`config.mk`:
```
export PLATFORM = asap7
export DESIGN_NAME = mmc1_serial_writer
export DESIGN_NICKNAME = d
export VERILOG_FILES = /design/src/rtl/mmc1_serial_writer.sv
export SDC_FILE = /design/constraint.sdc
export NUM_CORES = 1
export LEC_CHECK = 0
export ABC_AREA = 1
export BUFFER_PORTS_ARGS = -buffer_cell BUFx2_ASAP7_75t_R
export CORE_MARGIN = 1.2
export CORE_UTILIZATION = 50
export CORNER = WC
export CTS_BUF_LIST = BUFx2_ASAP7_75t_R
export DETAILED_ROUTE_END_ITERATION = 10
export PLACE_DENSITY_LB_ADDON = 0.25
export SYNTH_ARGS = -nofsm -noshare
export SYNTH_HDL_FRONTEND = slang
export SYNTH_SLANG_ARGS = --single-unit
export TNS_END_PERCENT = 10
```
`constraint.sdc`:
```
# times in ps, capacitances in fF
create_clock -name ck -period 400 [get_ports ck]
set_input_delay 0 -clock ck [delete_from_list [all_inputs] [get_ports ck]]
set_output_delay 0 -clock ck [all_outputs]
set_load 5 [all_outputs]
```
`src/rtl/mmc1_serial_writer.sv`:
```
// Bus master that loads one MMC1 register through its 5-bit serial port by emitting
// NES CPU write cycles (one data bit per write), optionally preceded by a shift-register reset write.
module mmc1_serial_writer #(
    parameter int M2_LO = 2,
    parameter int M2_HI = 2,
    parameter int GAP   = 1
) (
    input  logic       ck,
    input  logic       nres,
    input  logic       req_valid,
    output logic       req_ready,
    input  logic [1:0] req_reg,
    input  logic [4:0] req_data,
    input  logic       req_reset,
    output logic       done,
    output logic       cpu_m2,
    output logic       cpu_rnw,
    output logic       cpu_nromsel,
    output logic [1:0] cpu_a,
    output logic       cpu_d0,
    output logic       cpu_d7
);

    localparam int CYC = M2_LO + M2_HI;
    localparam int PW  = $clog2(CYC);
    localparam logic [PW-1:0] PH_LAST  = PW'(CYC - 1);
    localparam logic [PW-1:0] PH_M2    = PW'(M2_LO);
    localparam logic [1:0]    GAP_LAST = 2'(GAP - 1);

    typedef enum logic [1:0] {S_IDLE, S_RST_WR, S_BIT_WR, S_GAP} state_t;

    state_t          state_reg, state_next;
    logic [PW-1:0]   phase_reg, phase_next;
    logic [1:0]      gap_reg, gap_next;
    logic [2:0]      bit_reg, bit_next;
    logic [1:0]      reg_l_reg, reg_l_next;
    logic [4:0]      data_l_reg, data_l_next;
    logic            m2_reg, m2_next;
    logic            rnw_reg, rnw_next;
    logic            nromsel_reg, nromsel_next;
    logic [1:0]      a_reg, a_next;
    logic            d0_reg, d0_next;
    logic            d7_reg, d7_next;
    logic            done_reg, done_next;
    logic            cyc_end;
    logic [4:0]      data_shift;

    assign cyc_end = (phase_reg == PH_LAST);

    always_comb begin
        state_next  = state_reg;
        phase_next  = cyc_end ? '0 : phase_reg + PW'(1);
        gap_next    = gap_reg;
        bit_next    = bit_reg;
        reg_l_next  = reg_l_reg;
        data_l_next = data_l_reg;

        case (state_reg)
            S_IDLE: begin
                phase_next = '0;
                if (req_valid) begin
                    state_next  = req_reset ? S_RST_WR : S_BIT_WR;
                    bit_next    = 3'd0;
                    reg_l_next  = req_reg;
                    data_l_next = req_data;
                end
            end
            S_RST_WR: begin
                if (cyc_end) begin
                    state_next = S_GAP;
                    gap_next   = 2'd0;
                end
            end
            S_BIT_WR: begin
                if (cyc_end) begin
                    state_next = S_GAP;
                    gap_next   = 2'd0;
                    bit_next   = (bit_reg == 3'd5) ? 3'd5 : bit_reg + 3'd1;
                end
            end
            S_GAP: begin
                if (cyc_end) begin
                    if (gap_reg == GAP_LAST)
                        state_next = (bit_reg >= 3'd5) ? S_IDLE : S_BIT_WR;
                    else
                        gap_next = gap_reg + 2'd1;
                end
            end
            default: state_next = S_IDLE;
        endcase
    end

    // Bus outputs are computed from the upcoming state so they change on the same edge as it.
    assign data_shift = data_l_next >> bit_next;

    always_comb begin
        m2_next      = (state_next != S_IDLE) && (phase_next >= PH_M2);
        rnw_next     = 1'b1;
        nromsel_next = 1'b1;
        a_next       = 2'd0;
        d0_next      = 1'b0;
        d7_next      = 1'b0;
        done_next    = (state_next == S_IDLE) && (state_reg == S_GAP);

        case (state_next)
            S_RST_WR: begin
                rnw_next     = 1'b0;
                nromsel_next = ~m2_next;
                a_next       = reg_l_next;
                d7_next      = 1'b1;
            end
            S_BIT_WR: begin
                rnw_next     = 1'b0;
                nromsel_next = ~m2_next;
                a_next       = reg_l_next;
                d0_next      = data_shift[0];
            end
            S_GAP: begin
                a_next  = a_reg;
                d0_next = d0_reg;
                d7_next = d7_reg;
            end
            default: ;
        endcase
    end

    always_ff @(posedge ck or negedge nres) begin
        if (!nres) begin
            state_reg   <= S_IDLE;
            phase_reg   <= '0;
            gap_reg     <= 2'd0;
            bit_reg     <= 3'd0;
            reg_l_reg   <= 2'd0;
            data_l_reg  <= 5'd0;
            m2_reg      <= 1'b0;
            rnw_reg     <= 1'b1;
            nromsel_reg <= 1'b1;
            a_reg       <= 2'd0;
            d0_reg      <= 1'b0;
            d7_reg      <= 1'b0;
            done_reg    <= 1'b0;
        end else begin
            state_reg   <= state_next;
            phase_reg   <= phase_next;
            gap_reg     <= gap_next;
            bit_reg     <= bit_next;
            reg_l_reg   <= reg_l_next;
            data_l_reg  <= data_l_next;
            m2_reg      <= m2_next;
            rnw_reg     <= rnw_next;
            nromsel_reg <= nromsel_next;
            a_reg       <= a_next;
            d0_reg      <= d0_next;
            d7_reg      <= d7_next;
            done_reg    <= done_next;
        end
    end

    assign req_ready   = (state_reg == S_IDLE);
    assign done        = done_reg;
    assign cpu_m2      = m2_reg;
    assign cpu_rnw     = rnw_reg;
    assign cpu_nromsel = nromsel_reg;
    assign cpu_a       = a_reg;
    assign cpu_d0      = d0_reg;
    assign cpu_d7      = d7_reg;

endmodule
```
Word level (Yosys, flattened, before mapping)
Cells that the tools add are included.

Logic and storage cells: 67. Register bits: 24. Output and inout bits: 9. Bits of input ports: 11.

Add/sub/neg operators: 3. Reductions and logical operators: 10. Bitwise operators: 1. Multiplexer cells: 26. $lt $le $gt $ge: 2. Shifts and indexed selects: 1. Eq/ne operators: 11.

Operator list (number): 2-bit 2-to-1 mux (13); 2-bit equality test (second input constant) (5); 5-bit 2-to-1 mux (2); 3-bit 2-to-1 mux (3); 2-bit case mux with 2 select lines (2); 2-bit logical NOT (3); 2-bit case mux with 3 select lines (1); 3-bit case mux with 2 select lines (1); 5-bit by 3-bit >> shifter with 1-bit output (1); 2-bit by 1-bit adder with 2-bit output (second input constant) (2); 2-bit by 1-bit equality test with 1-bit output (second input constant) (2); 2-bit != test (second input constant) (2); 1-bit case mux with 2 select lines (2); 4-bit AND reduction (1); 2-bit nonzero test (2); 2-bit OR reduction (2); 3-bit by 1-bit adder with 3-bit output (second input constant) (1); 3-bit equality test (second input constant) (1); 3-bit >= comparator (second input constant) (1); 2-bit >= comparator (second input constant) (1); 1-bit logical AND (2); 1-bit 2-to-1 mux (2); 2-bit by 1-bit != test with 1-bit output (second input constant) (1); 1-bit NOT (1).

Depth between registers and ports, before layout
Gate-level depths: netlist of the first run.

Depth after elaboration: 9. Depth in mapped cells: 10. Mapped depth without buffers: 9.

Worst setup path before layout of the first run
OpenSTA, ideal clock, no wires.

Path type: register -> register. Start: register state_reg[0]. End: register d0_reg, in the netlist cpu_d0. Stages on the path, launching flop included: 10. Clock period less this slack: 412.7 ps. Path slack: -12.7 ps. Data required time: 363.5 ps. Arrival time: 376.2 ps. Buffers on the path: 0. Library setup time: 36.5 ps. Cells stage by stage: DFFASRHQNx1 -> INVx2 -> NOR2x1 -> NOR2x1 -> NOR2x1 -> NAND2x1 -> AOI21x1 -> NAND2x1 -> AOI21x1 -> OAI21x1.

Word-level cells in the longest chain between the ends: 5. Elaborated cells between the ends (all ways): 16. Those cells by class: eq/ne: 5; shift: 1; mux: 8; reduce/logical: 2.

RTL lines: from (decl) (line 32) `state_t state_reg, state_next;`; from (signal assigned) (line 143) `state_reg <= state_next;`; 2-bit equality test, or another cell as far along (line 58) `case (state_reg)`; 2-bit OR reduction (no line) or 2-bit 2-to-1 mux (tied branches); 2-bit case mux with 3 select lines (line 58); 2-bit equality test (line 105) `case (state_next)`; 1-bit case mux with 2 select lines (line 105); to (signal assigned) (line 153) `d0_reg <= d0_next;`; to (decl) (line 42) `logic d0_reg, d0_next;`.

Several ways; a longest one is shown, not always the timed one. A chain may end at the register's enable or synchronous reset.

Worst setup path after layout of the first run
Start: register state_reg[0]. End: register d0_reg, in the netlist cpu_d0.

Elaborated cells between the ends (all ways): 16. Those cells by class: eq/ne: 5; shift: 1; mux: 8; reduce/logical: 2.

RTL lines: 2-bit equality test or 2-bit logical NOT (tied branches) (line 58); 3-bit case mux with 2 select lines (*) (line 58); net bit_next[0] (line 35) `logic [2:0] bit_reg, bit_next;`; 5-bit by 3-bit >> shifter with 1-bit output (*) (line 94) `assign data_shift = data_l_next >> bit_next;`; 1-bit case mux with 2 select lines (*) (line 105).

Mark *: on every way through the listed nets, which the timed path passes. The rest lies on a longest branch.

==> run_results.csv, run 1 <==
group,metric,value,unit
critical_path,max_stage_delay,122,ps
layout,layout_common_cells,"BUFx2, DFFASRHQNx1, TIEHIx1",
clocking,tritoncts,"built",
timing,hold_viol_final,0,
pwr,ir_drop,3840,uV
layout,final_cells,273,
die,die_width,8.82,microns
pwr,power_density,12900,nW/um^2
global_route,grt_pass1_wl,608,microns
clocking,clock-sinks,23,
place,pre_cts_slack,-3.78,ps
timing,setup_tns,0,ps
logic_synthesis,ys_seq_area_share,42.3,%
logic_synthesis,synthTopCellsByArea,"DFFASRHQNx1, NAND2x1, OAI21x1",
layout,drive_gt1_share,43.2,%
clocking,worstSkewPairLatency,72,ps
timing,slew_headroom,50.4,%
layout,nets,239,
critical_path,end_kind,"flop",
timing,period_minus_slack,396,ps
clocking,cts_max_level,1,
global_route,grtUsageTotal,6.13,%
timing,worst_slack,4.02,ps
outcome,status,"finished clean",
critical_path,cpMostUsedCell,"AOI21x1",
global_route,grt_max_degree,24,
routing,vias,1424,
logic_synthesis,avgSynthCellArea,0.141,sq um
routing,totalWireLength,350,microns
die,ios,20,
critical_path,crit_buf_inv,2,
global_route,grt_pass1_vias,1385,
logic_synthesis,synth_warnings,1,
layout,multi_input_area,9.78,sq um
timing,finalClockSkew,6.49,ps
layout,insertedDiodeCount,0,
critical_path,crit_required,453,ps
die,die_area,77.8,sq um
critical_path,crit_family,"flip-flops",
logic_synthesis,synth_top_area_share,42.3,%
critical_path,worst-setup-path-type,"flop to flop",
layout,syn_to_final_growth,31.8,%
routing,dr_wl_m4,22,microns
place,place_hpwl,266,microns
timing,fin_crit_sh,99.0,%
critical_path,cp-start-kind,"flop",
routing,wl_m3,181,microns
clocking,clkTransAtPathRegs,60,ps
layout,register_area,8.72,sq um
logic_synthesis,ys_ff_latch,23,
layout,fillers,189,
critical_path,cp_max_fo,5,
clocking,cts_buffer_depth,2,
logic_synthesis,syn_inst,146,
timing,worst_pin_slew,159,ps
critical_path,critPathSlowestCell,"DFFASRHQNx1",
routing,drt-m2-wl,131,microns
routing,drc,0,
place,gp_congestion,0.487,
clocking,numCtsBuffers,3,
die,start_util,52.1,%
layout,layout_commonest_cell,"BUFx2",
routing,ant_nets,0,
pwr,power.static_leakage,254,nW
logic_synthesis,synthFlopType,"DFFASRHQNx1",
timing,setup_violations,0,
logic_synthesis,yosys.area.top_type,"DFFASRHQNx1",
flow_run,max_cap_viol_count,0,
global_route,grt_remaining_overflow,0,
timing,grt_setup_unrepaired,"yes",
routing,via_per_inst,5.22,
routing,drt_iter0_drc,25,
die,core-area,39.6,sq um
clocking,cts-root-buf,"BUFx2",
place,portBuffers,19,
place,placedCellCount,242,
logic_synthesis,yosys.cell_types.count,27,
timing,slew_viol_final,0,
routing,first_pass_iters,2,
critical_path,cp_cell_sequence,"INVx2 -> NOR2x1 -> BUFx3 -> AOI21x1 -> AOI21x1 -> NAND2x1 -> NAND3x1 -> AOI21x1 -> OAI21x1",
routing,wire_per_inst,1.28,microns
logic_synthesis,synthArstFlopShare,100,%
timing,fmax,2530,MHz
logic_synthesis,syn_area,20.6,sq um
die,die_y,8.82,microns
critical_path,cp_data_arrival_time,449,ps
hold_path,hold_path_class,"input pin to flop",
layout,largest_register_ffs,5,
die,rows,23,
[per-layer routing]
metal  vias to the layer above  share of wire [%]  global-route usage [%]
M6                           0                  0                       0
M7                           -                  0                       0
M1                         587                  -                       -
M2                         768                 37                    12.9
M4                          16                6.3                    1.90
M5                           0                4.3                    2.54
M3                          53                 52                    12.6
[worst paths after layout]
kind	startpoint	to	slack, ps	depth (start not counted)
worst max register to register	state_reg[0]	cpu_d0	4	9
max in group asynchronous	nres	cpu_rnw	306	4
min in group asynchronous	nres	gap_reg[0]	9	4
worst min register to register	data_l_reg[0]	data_l_reg[0]	79	1
worst max-delay path	state_reg[0]	cpu_d0	4	9
worst min-delay path	req_data[1]	data_l_reg[1]	2	5
[cell usage after synthesis (2+ instances only)]
| cell type | count |
|---|---|
| AOI21x1 | 8 |
| BUFx3 | 2 |
| NAND2x1 | 18 |
| NOR2x1 | 9 |
| NOR2x2 | 5 |
| OAI22x1 | 3 |
| BUFx6f | 2 |
| AO21x1 | 9 |
| OAI21x1 | 9 |
| OA21x2 | 5 |
| OR3x1 | 3 |
| INVx1 | 22 |
| DFFASRHQNx1 | 23 |
| NOR3x1 | 2 |
| NAND2x2 | 6 |
| AND2x2 | 5 |
| INVx2 | 5 |
[layout make-up]
class | count | share of cell area [%]
Inverter | 28 | 5.10
Clock buffer | 4 | 1.07
Multi-Input combinational cell | 88 | 36.0
Tie cell | 23 | 3.70
Timing Repair Buffer | 61 | 17.1
Sequential cell | 23 | 32.1
Tap cell | 46 | 4.94
[where the power goes]
part / internal, mW / total, mW / switching [mW] / leakage, nW
Combinational: 0.0974 / 0.233 / 0.135 / 199
Sequential: 0.0804 / 0.0943 / 0.0138 / 51.5
Clock: 0.00795 / 0.0239 / 0.0160 / 3.77
Total: 0.186 / 0.351 / 0.165 / 254
[metrics by stage]
stage	area (sq um)	util [%]	power, mW	hold slack [ps]
3_3_place_gp	24.7	62.4	0.307	35.1
6_report	27.2	68.7	0.351	1.77
4_1_cts	26.6	67.2	0.342	0.0915
3_5_place_dp	24.7	62.4	0.309	35.2
5_1_grt	27.2	68.7	0.366	1.95
2_1_floorplan	21.6	-	0.281	-42.8
[cell families (layout without fill, tap and decap cells)]
group	Yosys count	count (layout)	share of synthesized area [%]
simple gates	52	52	27.5
compound gates	35	35	18.9
buf+inv	34	93	10.3
flops	23	23	42.3
other cells	1	23	0.212
xor+xnor	1	1	0.778
[tightest hold or removal path, delay by kind of cell]
family / cells / cell delay [ps]
compound gates: 1 / 13
simple gates: 1 / 16
buf+inv: 3 / 78
[repair_timing]
item | 4_1_cts | 5_1_grt
gates resized for setup | 3 | 5
endpoints found under the setup margin | 5 | 5
endpoints found under the hold margin | 32 | 2
pin swaps | 2 | 7
cloned | 0 | 0
setup buffers | 3 | 4
hold buffers | 18 | 2
Note: power is estimated with default switching activity, not from simulation.
==> inputs of run 2 (changes only) <==
Settings changed: CORE_UTILIZATION 50 to 54.
==> run_results.csv, run 2 (synthesis gave the netlist of run 1 again) <==
group,metric,value,unit
timing,fmax,2420,MHz
pwr,ir_drop,3930,uV
outcome,status,"complete, but fails checks",
clocking,clkTransAtPathRegs,64,ps
pwr,p_int,182,uW
die,core-area,36.2,sq um
place,place_hpwl,271,microns
routing,ant_nets,0,
die,die_y,8.58,microns
routing,wire_per_inst,1.37,microns
layout,layout_commonest_cell,"BUFx2",
global_route,grt_pass1_vias,1491,
clocking,cts_buffer_depth,2,
hold_path,min_from,"req_data[1]",
routing,drc,0,
die,rows,22,
layout,largest_register_ffs,5,
timing,finalClockSkew,8.68,ps
global_route,grt_max_degree,24,
critical_path,cp_data_arrival_time,464,ps
layout,insertedDiodeCount,0,
pwr,seq_power_share,27.1,%
layout,fillers,190,
place,pre_cts_slack,-13.8,ps
critical_path,reg2reg_depth,10,
global_route,grt_remaining_overflow,0,
timing,setup_tns,-39.5,ps
pwr,clkPwrFrac,6.6,%
routing,vias,1469,
timing,worst_slack,-13.2,ps
hold_path,worstHoldEndpoint,"data_l_reg[1]",
die,ios,20,
timing,fin_crit_sh,103,%
clocking,cts-root-buf,"BUFx2",
die,die_area,73.6,sq um
timing,slew_viol_final,0,
global_route,grt_pass1_wl,640,microns
layout,register_area,8.72,sq um
layout,syn_to_final_growth,30.8,%
die,die_width,8.58,microns
critical_path,r2r-end,"cpu_a[0]",
pwr,power.static_leakage,250,nW
timing,period_minus_slack,413,ps
clocking,clock-sinks,23,
critical_path,r2r_slack,-13,ps
critical_path,worst-setup-path-type,"flop to flop",
routing,first_pass_iters,2,
flow_run,max_cap_viol_count,0,
layout,drive_gt1_share,41.8,%
global_route,grtUsageTotal,6.58,%
routing,totalWireLength,369,microns
timing,worst_pin_slew,164,ps
layout,layout_common_cells,"BUFx2, DFFASRHQNx1, TIEHIx1",
clocking,worstSkewPairLatency,74,ps
hold_path,whs_path_depth,5,
place,portBuffers,19,
outcome,violations,"setup timing",
layout,nets,237,
timing,slew_headroom,48.8,%
critical_path,r2r-start,"state_reg[0]",
routing,drt_iter0_drc,14,
place,gp_congestion,0.485,
critical_path,crit_required,451,ps
layout,multi_input_area,9.87,sq um
timing,setup_violations,4,
timing,hold_viol_final,0,
pwr,comb_power_share,66.3,%
clocking,tritoncts,"built",
timing,grt_setup_unrepaired,"yes",
clocking,cts_max_level,1,
routing,via_per_inst,5.46,
pwr,power_density,12900,nW/um^2
pwr,power.switching,167,uW
die,start_util,56.9,%
hold_path,hold_path_class,"input pin to flop",
critical_path,cp_max_fo,5,
pwr,switching_share,47.8,%
critical_path,cp-start-kind,"flop",
clocking,numCtsBuffers,3,
layout,final_util,74.4,%
critical_path,end_kind,"flop",
[run 2: metrics by stage]
step	hold slack (ps)	std cells	power (mW)	instance area, sq um
floorplan	-42.8	168	0.281	21.6
global placement	34.5	242	0.309	24.8
detailed placement	35.6	242	0.312	24.8
CTS	1.35	269	0.350	27.0
global route	0.615	269	0.363	27.0
finish	3.46	269	0.349	27.0
[run 2: what timing repair did]
item / 4_1_cts / 5_1_grt
pin swaps: 3 / 4
setup buffers: 3 / 0
gates resized for setup: 5 / 0
endpoints found under the setup margin: 2 / 6
hold endpoints to repair: 33 / 0
hold buffers: 19 / 0
cloned: 1 / 0
[run 2: metal layers]
| metal | part of all wire [%] | track usage, % | routed length, microns | up-vias |
|---|---|---|---|---|
| M2 | 36 | 13.2 | 131 | 798 |
| M3 | 52 | 13.7 | 193 | 69 |
| M4 | 6.2 | 1.69 | 23 | 18 |
| M7 | 0 | 0 | 0 | - |
| M5 | 6.0 | 3.46 | 22 | 0 |
| M1 | - | - | - | 584 |
| M6 | 0 | 0 | 0 | 0 |
[run 2: layout make-up]
cell class,instances,area share (%)
Timing Repair Buffer,58,16.5
Tap cell,44,4.76
Clock inverter,1,0.216
Tie cell,23,3.73
Sequential cell,23,32.3
Multi-Input combinational cell,89,36.6
Inverter,28,4.98
Clock buffer,3,0.811
[run 2: critical path, cell delays in order, from the launching register on]
cell	delay (ps)
DFFASRHQNx1	131
INVx2	44
BUFx6f	35
NAND2x2	13
INVx1	20
NAND2x1	23
NAND2x2	33
INVx2	20
NOR2x2	24
NOR2x2	21
OAI22x1	23
[run 2: worst max path at each step]
stage                            start  endpoint  slack (ps)  depth (start not counted)
after floorplan           state_reg[0]    cpu_d0         -13                          9
after global placement    state_reg[0]    cpu_d0          -5                          9
after detailed placement  state_reg[0]    cpu_d0         -14                          9
after CTS                 state_reg[0]  cpu_a[0]          -9                         10
after global routing      state_reg[0]  cpu_a[1]         -27                         10
final                     state_reg[0]  cpu_a[0]         -13                         10
[run 2: power groups by stage]
stage	clock network [mW]	registers, mW	logic [mW]
floorplan	0	0.0990	0.182
global placement	0	0.0957	0.213
detailed placement	0	0.0962	0.216
CTS	0.0236	0.0946	0.232
global route	0.0247	0.0958	0.243
finish	0.0230	0.0945	0.231
